$ cat config.mk
export PLATFORM = ihp-sg13g2
export DESIGN_NAME = wallace_tree_reduction_flat
export DESIGN_NICKNAME = d
export VERILOG_FILES = /design/src/rtl/wallace_tree_reduction_if.sv /design/src/rtl/wallace_tree_reduction.sv /design/src/flat_wrapper.sv
export SDC_FILE = /design/constraint.sdc
export NUM_CORES = 1
export LEC_CHECK = 0
export ABC_CLOCK_PERIOD_IN_PS = 2100
export BUFFER_PORTS_ARGS = -buffer_cell sg13g2_buf_2
export CORE_UTILIZATION = 25
export DETAILED_ROUTE_END_ITERATION = 7
export SLEW_MARGIN = 20
export SYNTH_ARGS = -nofsm -noshare
export SYNTH_HDL_FRONTEND = slang
export SYNTH_SLANG_ARGS = --single-unit
export TNS_END_PERCENT = 100
$ cat constraint.sdc
create_clock -name clk -period 2.1 [get_ports clk]
set_input_delay 0.315 -clock clk [delete_from_list [all_inputs] [get_ports clk]]
set_output_delay 0.315 -clock clk [all_outputs]
set_load 0.05 [all_outputs]
$ cat src/rtl/wallace_tree_reduction_if.sv
// Operand/product bundle for the 5x5 Wallace tree multiplier.
// The master drives the operands A and B; the slave returns the registered product P.
interface wallace_tree_reduction_if;
    logic [4:0] A;
    logic [4:0] B;
    logic [9:0] P;

    modport master (output A, output B, input P);
    modport slave (input A, input B, output P);
endinterface

$ cat src/rtl/wallace_tree_reduction.sv
// 5x5 unsigned Wallace tree multiplier with a registered 10-bit product.
// Define WALLACE_PIPE_EN to register the two reduced rows ahead of the final ripple adder.
module wallace_tree_reduction (
    input  logic                     clk,
    input  logic                     rst_n,
    wallace_tree_reduction_if.slave  bus
);

    // Columns 0..8 hold partial-product bits; column 9 only ever gets the adder carry-out.
    typedef struct packed {
        logic [8:0][5:0] bits;
        logic [8:0][2:0] hgt;
    } tree_t;

    function automatic tree_t push_bit(input tree_t t, input logic [3:0] c, input logic b);
        tree_t r;
        r = t;
        r.bits[c][r.hgt[c]] = b;
        r.hgt[c] = r.hgt[c] + 3'd1;
        return r;
    endfunction

    // One Wallace stage: every column taller than two is cut into 3:2 groups, and a
    // leftover pair goes through a 2:2; shorter columns pass untouched.
    function automatic tree_t wallace_stage(input tree_t cur);
        tree_t      nxt;
        logic [2:0] h;
        logic [2:0] k;
        logic       x;
        logic       y;
        logic       z;
        nxt = '0;
        for (int c = 0; c < 9; c++) begin
            h = cur.hgt[4'(c)];
            k = 3'd0;
            if (h > 3'd2 && c < 8) begin
                for (int g = 0; g < 2; g++) begin
                    if (k + 3'd3 <= h) begin
                        x = cur.bits[4'(c)][k];
                        y = cur.bits[4'(c)][k + 3'd1];
                        z = cur.bits[4'(c)][k + 3'd2];
                        nxt = push_bit(nxt, 4'(c), x ^ y ^ z);
                        nxt = push_bit(nxt, 4'(c + 1), (x & y) | (x & z) | (y & z));
                        k = k + 3'd3;
                    end
                end
                if (h - k == 3'd2) begin
                    x = cur.bits[4'(c)][k];
                    y = cur.bits[4'(c)][k + 3'd1];
                    nxt = push_bit(nxt, 4'(c), x ^ y);
                    nxt = push_bit(nxt, 4'(c + 1), x & y);
                    k = k + 3'd2;
                end
            end
            for (int j = 0; j < 6; j++) begin
                if (3'(j) >= k && 3'(j) < h) begin
                    nxt = push_bit(nxt, 4'(c), cur.bits[4'(c)][3'(j)]);
                end
            end
        end
        return nxt;
    endfunction

    // Column heights go 5 -> 4 -> 3 -> 2 over the three stages; returns {row1, row0}.
    function automatic logic [17:0] reduce_rows(input logic [4:0] a, input logic [4:0] b);
        tree_t      t;
        logic [8:0] r0;
        logic [8:0] r1;
        t = '0;
        for (int i = 0; i < 5; i++) begin
            for (int j = 0; j < 5; j++) begin
                t = push_bit(t, 4'(i + j), a[3'(j)] & b[3'(i)]);
            end
        end
        for (int s = 0; s < 3; s++) begin
            t = wallace_stage(t);
        end
        r0 = '0;
        r1 = '0;
        for (int c = 0; c < 9; c++) begin
            if (t.hgt[4'(c)] > 3'd0) begin
                r0[4'(c)] = t.bits[4'(c)][0];
            end
            if (t.hgt[4'(c)] > 3'd1) begin
                r1[4'(c)] = t.bits[4'(c)][1];
            end
        end
        return {r1, r0};
    endfunction

    function automatic logic [9:0] ripple_add(input logic [8:0] x, input logic [8:0] y);
        logic [8:0] s;
        logic       carry;
        carry = 1'b0;
        for (int c = 0; c < 9; c++) begin
            s[4'(c)] = x[4'(c)] ^ y[4'(c)] ^ carry;
            carry    = (x[4'(c)] & y[4'(c)]) | (carry & (x[4'(c)] ^ y[4'(c)]));
        end
        return {carry, s};
    endfunction

    logic [8:0] row0_d;
    logic [8:0] row1_d;
    logic [9:0] sum_d;
    logic [9:0] p_q;

    assign {row1_d, row0_d} = reduce_rows(bus.A, bus.B);

`ifdef WALLACE_PIPE_EN
    logic [8:0] row0_q;
    logic [8:0] row1_q;

    always_ff @(posedge clk) begin
        if (!rst_n) begin
            row0_q <= '0;
            row1_q <= '0;
        end else begin
            row0_q <= row0_d;
            row1_q <= row1_d;
        end
    end

    assign sum_d = ripple_add(row0_q, row1_q);
`else
    assign sum_d = ripple_add(row0_d, row1_d);
`endif

    always_ff @(posedge clk) begin
        if (!rst_n) begin
            p_q <= '0;
        end else begin
            p_q <= sum_d;
        end
    end

    assign bus.P = p_q;

endmodule

$ cat src/flat_wrapper.sv
// flat-port wrapper written by rule: the top's interface ports become plain ports
module wallace_tree_reduction_flat 
  (clk, rst_n, bus_A, bus_B, bus_P);
  wallace_tree_reduction_if bus_i ();
  input  logic clk;
  input  logic rst_n;
  input wire logic [$bits(bus_i.A)-1:0] bus_A;
  input wire logic [$bits(bus_i.B)-1:0] bus_B;
  output wire logic [$bits(bus_i.P)-1:0] bus_P;
  assign bus_i.A = bus_A;
  assign bus_i.B = bus_B;
  assign bus_P = bus_i.P;
  wallace_tree_reduction u_core (.clk(clk), .rst_n(rst_n), .bus(bus_i));
endmodule
==> impl_results.md, run 1 <==
- Synth unique cells: 31
- Unrepaired setup endpoints after global routing: no
- GPL Wtd Cong: approximately 0.50
- Placed cell area: 1834 um2
- Crit Path Category: in2reg
- DRT Wirelength: around 3 mm
- Core area: ~7000 um2
- Die W: around 120 um
- CTS buffer count: 3
- Post-Syn Instances: roughly 130
- Slew @ Worst Pin: ~310 ps
- Cell Area, Synth: 1791 um2
- PortBufs: 17
- Post-CTS Hold Buffers: 0
- Critical Path End Type: flip-flop
- Ant. Diodes: 0
- Setup violators final: 0
- Total global-route track usage: under 10%
- # DRC: 0
- # Taps: 0
- Vias in the first global route: 908
- Drt pass-1 iters: 4
- First-pass GRT wire length: about 5 mm
- Final ANT Viol Nets: 0
- Syn. warnings: 1
- Outcome: finished, final reports clean
- Final nets: ~170
- Main synth FF type: dfrbpq_1
- Clock tree from TritonCTS: built
- CP Launch Type: input port
- Postcts setup bufs: 0
- Number of synthesized register bits: 8
- Hold_ws: 354.9 ps
- Relative slew slack: 87.50%
- Final Cell Area: 1878 um2
- 1st-iter DRT viols: 52
- Syn_area_per_cell: 13.36 um2
- Via count: about 900
- Worst Hold Class: in2reg
- CTS clk-pin slew, worst paths: approximately 30 ps
- Area Overhead vs Synth: 4.863%
- LEAKAGE: 320.3 nW
- Worst VDD drop: around 1500 uV
- Clk root buf: buf_4
- Arrival @ worst endpoint: approximately 1700 ps
- CP required: roughly 2200 ps
- Initial antenna violation count: 0
- Initial Util: 25.64%
- Count of final max-slew check failures: 0
- Total grt overflow: 0
- Post-DP HPWL: between 2 and 2.5 mm
- # rows: 22
- Htree depth: 1
- Post-CTS resize count: 0
- Max Freq: 0.6139 GHz
- CP max FO: 7
- CTS Sinks: 8
- Final Critical Period: around 1600 ps
- Pwr/cell area: around 240 nW/um2
- Routed len/inst: around 19 um
- Die Area: roughly 14000 um2
- Fin. Hold Viols: 0
- Die height: 119.6 um
- Final worst-path cycle share: 77.56%
- Share of layout cells above drive strength 1: between 10% and 20%
- Max-Cap Viols: 0
- Max reg flops: 8
- Sequential area share after synthesis: roughly 22%
- Largest net degree at the start of global routing: 9
- Max clock buf depth: 2
- DR vias/cell: approximately 5.6
- I/O Pins: 22
- Max-fanout violation count: 0
- Setup TNS: 0 ps
==> through the flow <==
step / util (%) / setup slack (ps) / std cells / power, W
final: 26.88 / 471.1 / 159 / 0.0004539
after global routing: 26.88 / 321.2 / 159 / 0.0004766
after CTS: 26.88 / 472.9 / 159 / 0.0004567
after detailed placement: 26.26 / 300.4 / 156 / 0.0003757
after global placement: 26.26 / 292.8 / 156 / 0.0003748
after floorplan: - / 584.7 / 142 / 0.0003550
==> per-layer routing <==
layer,GRT usage (%),up-vias,part of all wire [%],routed length [um]
Metal3,4.991,7,48,1446
Metal2,7.181,372,51,1544
Metal1,-,514,-,-
Metal4,0,0,0.60,18
Metal5,0,-,0,0
==> cell usage after synthesis, types with 4 or more instances <==
cell type | n | area share [%]
nor3_1 | 6 | 3.0
and2_1 | 5 | 2.5
a21oi_1 | 7 | 3.5
mux2_1 | 4 | 4.1
o21ai_1 | 7 | 3.5
a221oi_1 | 6 | 4.9
nand2_1 | 18 | 7.3
nand4_1 | 6 | 3.6
xnor2_1 | 8 | 6.5
nor2_1 | 12 | 4.9
nand3_1 | 4 | 2.0
dfrbpq_1 | 8 | 22
a21o_1 | 7 | 5.0
==> cell type report <==
type,instances,area [um2]
fill,512,5108
multi-input combinational,110,1139
sequential,8,391.9
timing repair buffer,25,214.1
tie,10,72.58
clock buffer,3,43.55
inverter,3,16.33
==> placed cells by master (no fill, tap or decap) <==
| cell type | Yosys | routed |
|---|---|---|
| dfrbpq_1 | 8 | 8 |
| a21o_1 | 7 | 7 |
| xor2_1 | 2 | 2 |
| and4_1 | 2 | 2 |
| o21ai_1 | 7 | 7 |
| nand3_1 | 4 | 4 |
| buf_2 | 1 | 18 |
| and3_1 | 2 | 2 |
| a22oi_1 | 2 | 2 |
| a221oi_1 | 6 | 6 |
| nand2b_1 | 3 | 3 |
| nand2_1 | 18 | 18 |
| tielo | 1 | 2 |
| tiehi | 1 | 8 |
| mux2_1 | 4 | 4 |
| nor3_1 | 6 | 6 |
| nand2_2 | 1 | 1 |
| nor2_1 | 12 | 12 |
| and2_1 | 5 | 5 |
| a21oi_1 | 7 | 7 |
| nor4_1 | 1 | 1 |
| or2_1 | 1 | 1 |
| nand4_1 | 6 | 6 |
| xnor2_1 | 8 | 8 |
| buf_4 | 3 | 3 |
| buf_1 | 2 | 7 |
| nand3b_1 | 3 | 3 |
| nor2b_1 | 3 | 3 |
| inv_1 | 3 | 3 |
==> critical path, stage by stage <==
cell,delay (ps)
buf_2,90
buf_1,130
a22oi_1,120
mux2_1,160
nand2_1,80
xnor2_1,160
a221oi_1,330
a221oi_1,160
or2_1,130
==> power by group <==
group	internal, W	switching [W]
Sequential	0.000226	0.00000183
Combinational	0.0000525	0.0000929
Clock	0.0000520	0.0000280
Total	0.000331	0.000123
==> logic make-up after synthesis <==
family,Yosys count,synth area share (%)
multiplexers,4,4.053
other,2,0.8106
AND/OR/NAND/NOR,67,33.33
XOR/XNOR,10,8.106
buffers and inverters,14,13.68
flip-flops,8,21.89
AO/OA/AOI/OAI,29,18.13
==> final timing paths <==
check     start               to  slack (ps)  cells after the start
max    bus_B[1]  u_core.bus.P[7]         470                      9
min       rst_n  u_core.bus.P[0]         350                      2
Power figures use the tool's default switching activity.
==> run 2: changes to the inputs <==
--- a/config.mk
+++ b/config.mk
@@ -5,7 +5,7 @@
 export SDC_FILE = /design/constraint.sdc
 export NUM_CORES = 1
 export LEC_CHECK = 0
-export ABC_CLOCK_PERIOD_IN_PS = 2100
+export ABC_CLOCK_PERIOD_IN_PS = 1500
 export BUFFER_PORTS_ARGS = -buffer_cell sg13g2_buf_2
 export CORE_UTILIZATION = 25
 export DETAILED_ROUTE_END_ITERATION = 7
==> constraint.sdc (replaced) <==
create_clock -name clk -period 1.5 [get_ports clk]
set_input_delay 0.225 -clock clk [delete_from_list [all_inputs] [get_ports clk]]
set_output_delay 0.225 -clock clk [all_outputs]
set_load 0.05 [all_outputs]
==> run 2 against run 1 <==
Die area unchanged; combinational power rose by 50%; final cell count increased by 7.5%; global-route usage increased by 0.14 points; critical path depth is the same; largest cell class unchanged; first-iteration DRC count decreased by 9.6%; routed wire length rose by 1.7%.
==> impl_results.md, run 2 (synthesis gave the netlist of run 1 again) <==
- Outcome: finished, final reports clean
- Setup violators final: 0
- Critical Path Max Stage Delay: between 200 and 250 ps
- Area Overhead vs Synth: 10.74%
- Initial antenna violation count: 0
- Critical Path End Type: flip-flop
- Max Freq: 0.7383 GHz
- Clk root buf: buf_4
- Clock tree from TritonCTS: built
- # rows: 22
- Die height: between 100 and 150 um
- Most common cell after layout, fill and taps aside: buf_2
- Relative slew slack: 91.59%
- Fillers: a little over 500
- Final worst-path cycle share: 90.30%
- Htree depth: 1
- Vias in the first global route: between 1000 and 1500
- # Taps: 0
- CTS Sinks: 8
- Post-DP HPWL: 2.610 mm
- LEAKAGE: 315.9 nW
- I/O Pins: 22
- Commonest cells after routing, fill and taps aside: buf_2 (19), nand2_1 (18), buf_1 (17)
- Post-placement setup slack: -5.731 ps
- Critical Path, Cell by Cell: buf_2, buf_1, nand2_2, xor2_1, o21ai_1, a21oi_1, nor3_1, a221oi_1, nand3_1
- Final nets: 185
- Ant. Diodes: 0
- Post-CTS resize count: 0
- # DRC: 0
- Max clock buf depth: 2
- Share of layout cells above drive strength 1: between 10 and 15%
- Hold path depth: 2
- First-pass GRT wire length: 5.205 mm
- CP max FO: 6
- CTS clk-pin slew, worst paths: ~30 ps
- Worst setup margin: between 100 and 150 ps
- GPL Wtd Cong: about 0.50
- Max-fanout violation count: 0
- Via count: ~950
- CP required: approximately 1500 ps
- Fin. Hold Viols: 0
- Hold Path End: u_core.bus.P[0]
- Unrepaired setup endpoints after global routing: no
- Worst Hold Class: in2reg
- Max-Cap Viols: 0
- Worst VDD drop: between 2000 and 3000 uV
- Post-CTS Hold Buffers: 0
- Min-Delay Startpoint: rst_n
- CP Launch Type: input port
- Routed len/inst: 17.91 um
- Die Area: between 10000 and 15000 um2
- Final Critical Period: between 1000 and 1500 ps
- Initial Util: between 20 and 30%
- DR vias/cell: roughly 5.5
- Post-layout util: 28.39%
- 1st-iter DRT viols: 47
- Die W: roughly 120 um
- Pwr/cell area: around 330 nW/um2
- Slowest cell on the critical path: a21oi_1
- CTS buffer count: 3
- Total global-route track usage: about 3.1%
- Final ANT Viol Nets: 0
- Drt pass-1 iters: 4
- Hold_ws: approximately 270 ps
- Largest net degree at the start of global routing: 9
- Total grt overflow: 0
- Max reg flops: 8
- Arrival @ worst endpoint: 1390 ps
- Crit Path Category: in2reg
- Postcts setup bufs: 0
- DRT Wirelength: 3.062 mm
- Count of final max-slew check failures: 0
- PortBufs: 17
- Slew @ Worst Pin: 210.9 ps
- Core area: between 6000 and 7000 um2
## run 2: cell types whose count changed in the layout (fill, tap and decap cells not counted)
cell,delta
buf_1,+10
buf_8,+1
buf_2,+1
## run 2: worst max path at each step
stage	from	end	slack (ps)	cells past startpoint
after floorplan	bus_B[1]	u_core.bus.P[7]	70	8
after global placement	bus_A[2]	u_core.bus.P[6]	10	9
after detailed placement	bus_A[2]	u_core.bus.P[6]	-6	9
after CTS	bus_A[2]	u_core.bus.P[6]	160	9
after global routing	bus_A[2]	u_core.bus.P[6]	50	9
final	bus_A[2]	u_core.bus.P[6]	150	9
## run 2: worst max-delay path, delay by kind of cell
family          cells  cell delay, ps
compound gates      3             490
simple gates        3             290
xor+xnor            1             170
buf+inv             2             210
## run 2: final cells by class
| class | count | area [um2] | share of cell area (%) |
|---|---|---|---|
| Timing Repair Buffer | 37 | 319.3 | 16.10 |
| Tie cell | 10 | 72.58 | 3.660 |
| Multi-Input combinational cell | 110 | 1139 | 57.46 |
| Sequential cell | 8 | 391.9 | 19.76 |
| Clock buffer | 3 | 43.55 | 2.196 |
| Inverter | 3 | 16.33 | 0.8234 |
## run 2: metal layers
| metal | routed length (um) | GRT usage [%] | vias up |
|---|---|---|---|
| Metal1 | - | - | 542 |
| Metal2 | 1567 | 7.148 | 402 |
| Metal3 | 1489 | 5.498 | 2 |
| Metal4 | 5 | 0 | 0 |
| Metal5 | 0 | 0 | - |
## run 2: per-stage QoR
| step | instances | power, W | TNS [ps] | area (um2) |
|---|---|---|---|---|
| after global routing | 171 | 0.0006863 | 0 | 1983 |
| after global placement | 168 | 0.0005364 | 0 | 1940 |
| after CTS | 171 | 0.0006542 | 0 | 1983 |
| final | 171 | 0.0006502 | 0 | 1983 |
| after floorplan | 142 | 0.0004971 | 0 | 1849 |
| after detailed placement | 168 | 0.0005397 | -5.731 | 1940 |
## run 2: report_power, final
part / internal, W / switching (W)
Sequential: 0.000317 / 0.00000258
Clock: 0.0000729 / 0.0000405
Combinational: 0.0000832 / 0.000134
==> run 3: changes to the inputs <==
--- a/config.mk
+++ b/config.mk
@@ -7,6 +7,7 @@
 export LEC_CHECK = 0
 export ABC_CLOCK_PERIOD_IN_PS = 1500
 export BUFFER_PORTS_ARGS = -buffer_cell sg13g2_buf_2
+export CORE_ASPECT_RATIO = 0.8
 export CORE_UTILIZATION = 25
 export DETAILED_ROUTE_END_ITERATION = 7
 export SLEW_MARGIN = 20
==> run 3 against run 2 <==
Highest routed layer unchanged; via count up 2.1%; combinational power about the same; total power up 0.17%; die area up 0.26%; sequential share of layout area down 0.16 points; flip-flop and latch count unchanged; worst hold slack better by 2.3 ps; core utilization up 1.2 points.
==> impl_results.md, run 3 (synthesis gave the netlist of run 1 again) <==
- Critical Path End Type: flip-flop
- Crit Path Category: in2reg
- Worst Hold Class: in2reg
- Share of layout cells above drive strength 1: between 10% and 20%
- Routed len/inst: 18.56 um
- Worst VDD drop: just under 3000 uV
- Clock tree from TritonCTS: built
- Slew @ Worst Pin: around 210 ps
- Final nets: between 150 and 200
- Pwr/cell area: 325.8 nW/um2
- Unrepaired setup endpoints after global routing: no
- Setup violators final: 0
- Postcts setup bufs: 0
- Count of final max-slew check failures: 0
- CTS Sinks: 8
- Min-Delay Startpoint: rst_n
- Fillers: 496
- Drt pass-1 iters: 4
- Final Critical Period: approximately 1300 ps
- Max Freq: between 0.7 and 0.8 GHz
- Ant. Diodes: 0
- DRT Wirelength: approximately 3.2 mm
- Htree depth: 1
- Die W: between 100 and 150 um
- Hold path depth: 2
- Most common cell after layout, fill and taps aside: buf_2
- CP Launch Type: input port
- Dpl cells: between 150 and 200
- CP required: between 1500 and 2000 ps
- Metal3 wire length: ~1.7 mm
- Setup TNS: 0 ps
- Slowest cell on the critical path: mux2_1
- 1st-iter DRT viols: 57
- Cell family with most CP delay: simple AND/OR/NAND/NOR gates
- Final Non-Filler Cells: between 150 and 200
- GRT Metal3 Usage: 5.847%
- Fin. Hold Viols: 0
- Final worst-path cycle share: 89.32%
- Die height: 110.7 um
- Metal4 usage: 0%
- LEAKAGE: 298.0 nW
- # DRC: 0
- PortBufs: 17
- I/O Pins: 22
- Metal4 routed WL: between 15 and 20 um
- Wl on Metal2: 1.519 mm
- GPL Wtd Cong: about 0.5
- Arrival @ worst endpoint: approximately 1400 ps
- Post-CTS resize count: 0
- # rows: 19
- Total grt overflow: 0
- Commonest cells after routing, fill and taps aside: buf_2 (20), nand2_1 (18), buf_1 (18)
- Vias in the first global route: 1034
- Seq. cell area: approximately 390 um2
- Initial Util: 26.50%
- Core area: ~6800 um2
- Max reg flops: 8
- Metal2 GRT Util: between 7 and 8%
- Via count: roughly 970
- Relative slew slack: 91.62%
- CTS clk-pin slew, worst paths: ~30 ps
- Initial antenna violation count: 0
- Critical Path, Cell by Cell: buf_2, nand4_1, mux2_1, nand2_1, xnor2_1, a221oi_1, buf_2, a221oi_1, or2_1
- Hold Path End: u_core.bus.P[0]
- DR vias/cell: 5.584
- # Taps: 0
- Max-fanout violation count: 0
- Max clock buf depth: 2
- Post-CTS Hold Buffers: 0
- Critical Path Max Stage Delay: 190 ps
- Post-layout util: between 20% and 30%
- WP buf/inv: 2
- GRT busiest layer: Metal2
- CP max FO: 8
- CTS buffer count: 3
- Setup crit start: bus_B[1]
- First-pass GRT wire length: ~5.5 mm
- Largest net degree at the start of global routing: 9
- Final ANT Viol Nets: 0
- Post-DP HPWL: between 2 and 3 mm
- Die Area: between 10000 and 15000 um2
- Area Overhead vs Synth: 11.65%
- Outcome: finished, final reports clean
- Max-Cap Viols: 0
- Total global-route track usage: 3.211%
- Clk root buf: buf_4
- Multi-input gate area: 1139 um2
-- run 3: cell types whose count changed in the layout (fill, tap and decap cells not counted), sizes merged --
cell / before / now
buf: 40 / 42
-- run 3: layout make-up --
type	count	share of cell area (%)
tie	10	3.630
clock buffer	3	2.178
inverter	3	0.8167
sequential	8	19.60
timing repair buffer	39	16.79
multi-input combinational	110	56.99
-- run 3: routing by layer --
| metal | part of all wire, % | vias up |
|---|---|---|
| Metal5 | 0 | - |
| Metal2 | 47 | 413 |
| Metal1 | - | 546 |
| Metal3 | 52 | 7 |
| Metal4 | 0.50 | 0 |
-- run 3: power breakdown --
part | internal [W] | switching [W]
registers | 0.000317 | 0.00000292
clock network | 0.0000728 | 0.0000391
logic | 0.0000840 | 0.000135
total | 0.000474 | 0.000177
-- run 3: how the worst max path moves through the flow --
stage,end,slack (ps),depth (start not counted)
after CTS,u_core.bus.P[7],170,9
after global placement,u_core.bus.P[6],9,10
after detailed placement,u_core.bus.P[7],-0.9,9
after floorplan,u_core.bus.P[7],70,8
after global routing,u_core.bus.P[6],10,10
final,u_core.bus.P[7],160,9
-- run 3: metrics by stage --
| step | worst slack (ps) | hold slack, ps | cell area, um2 | power, W |
|---|---|---|---|---|
| after floorplan | 74.69 | 323.7 | 1849 | 0.0004971 |
| after global placement | 9.405 | 434.4 | 1956 | 0.0005392 |
| after detailed placement | -0.9492 | 437.4 | 1956 | 0.0005423 |
| after CTS | 168.0 | 270.9 | 1999 | 0.0006547 |
| after global routing | 10.94 | 278.3 | 1999 | 0.0006886 |
| final | 160.2 | 267.3 | 1999 | 0.0006514 |
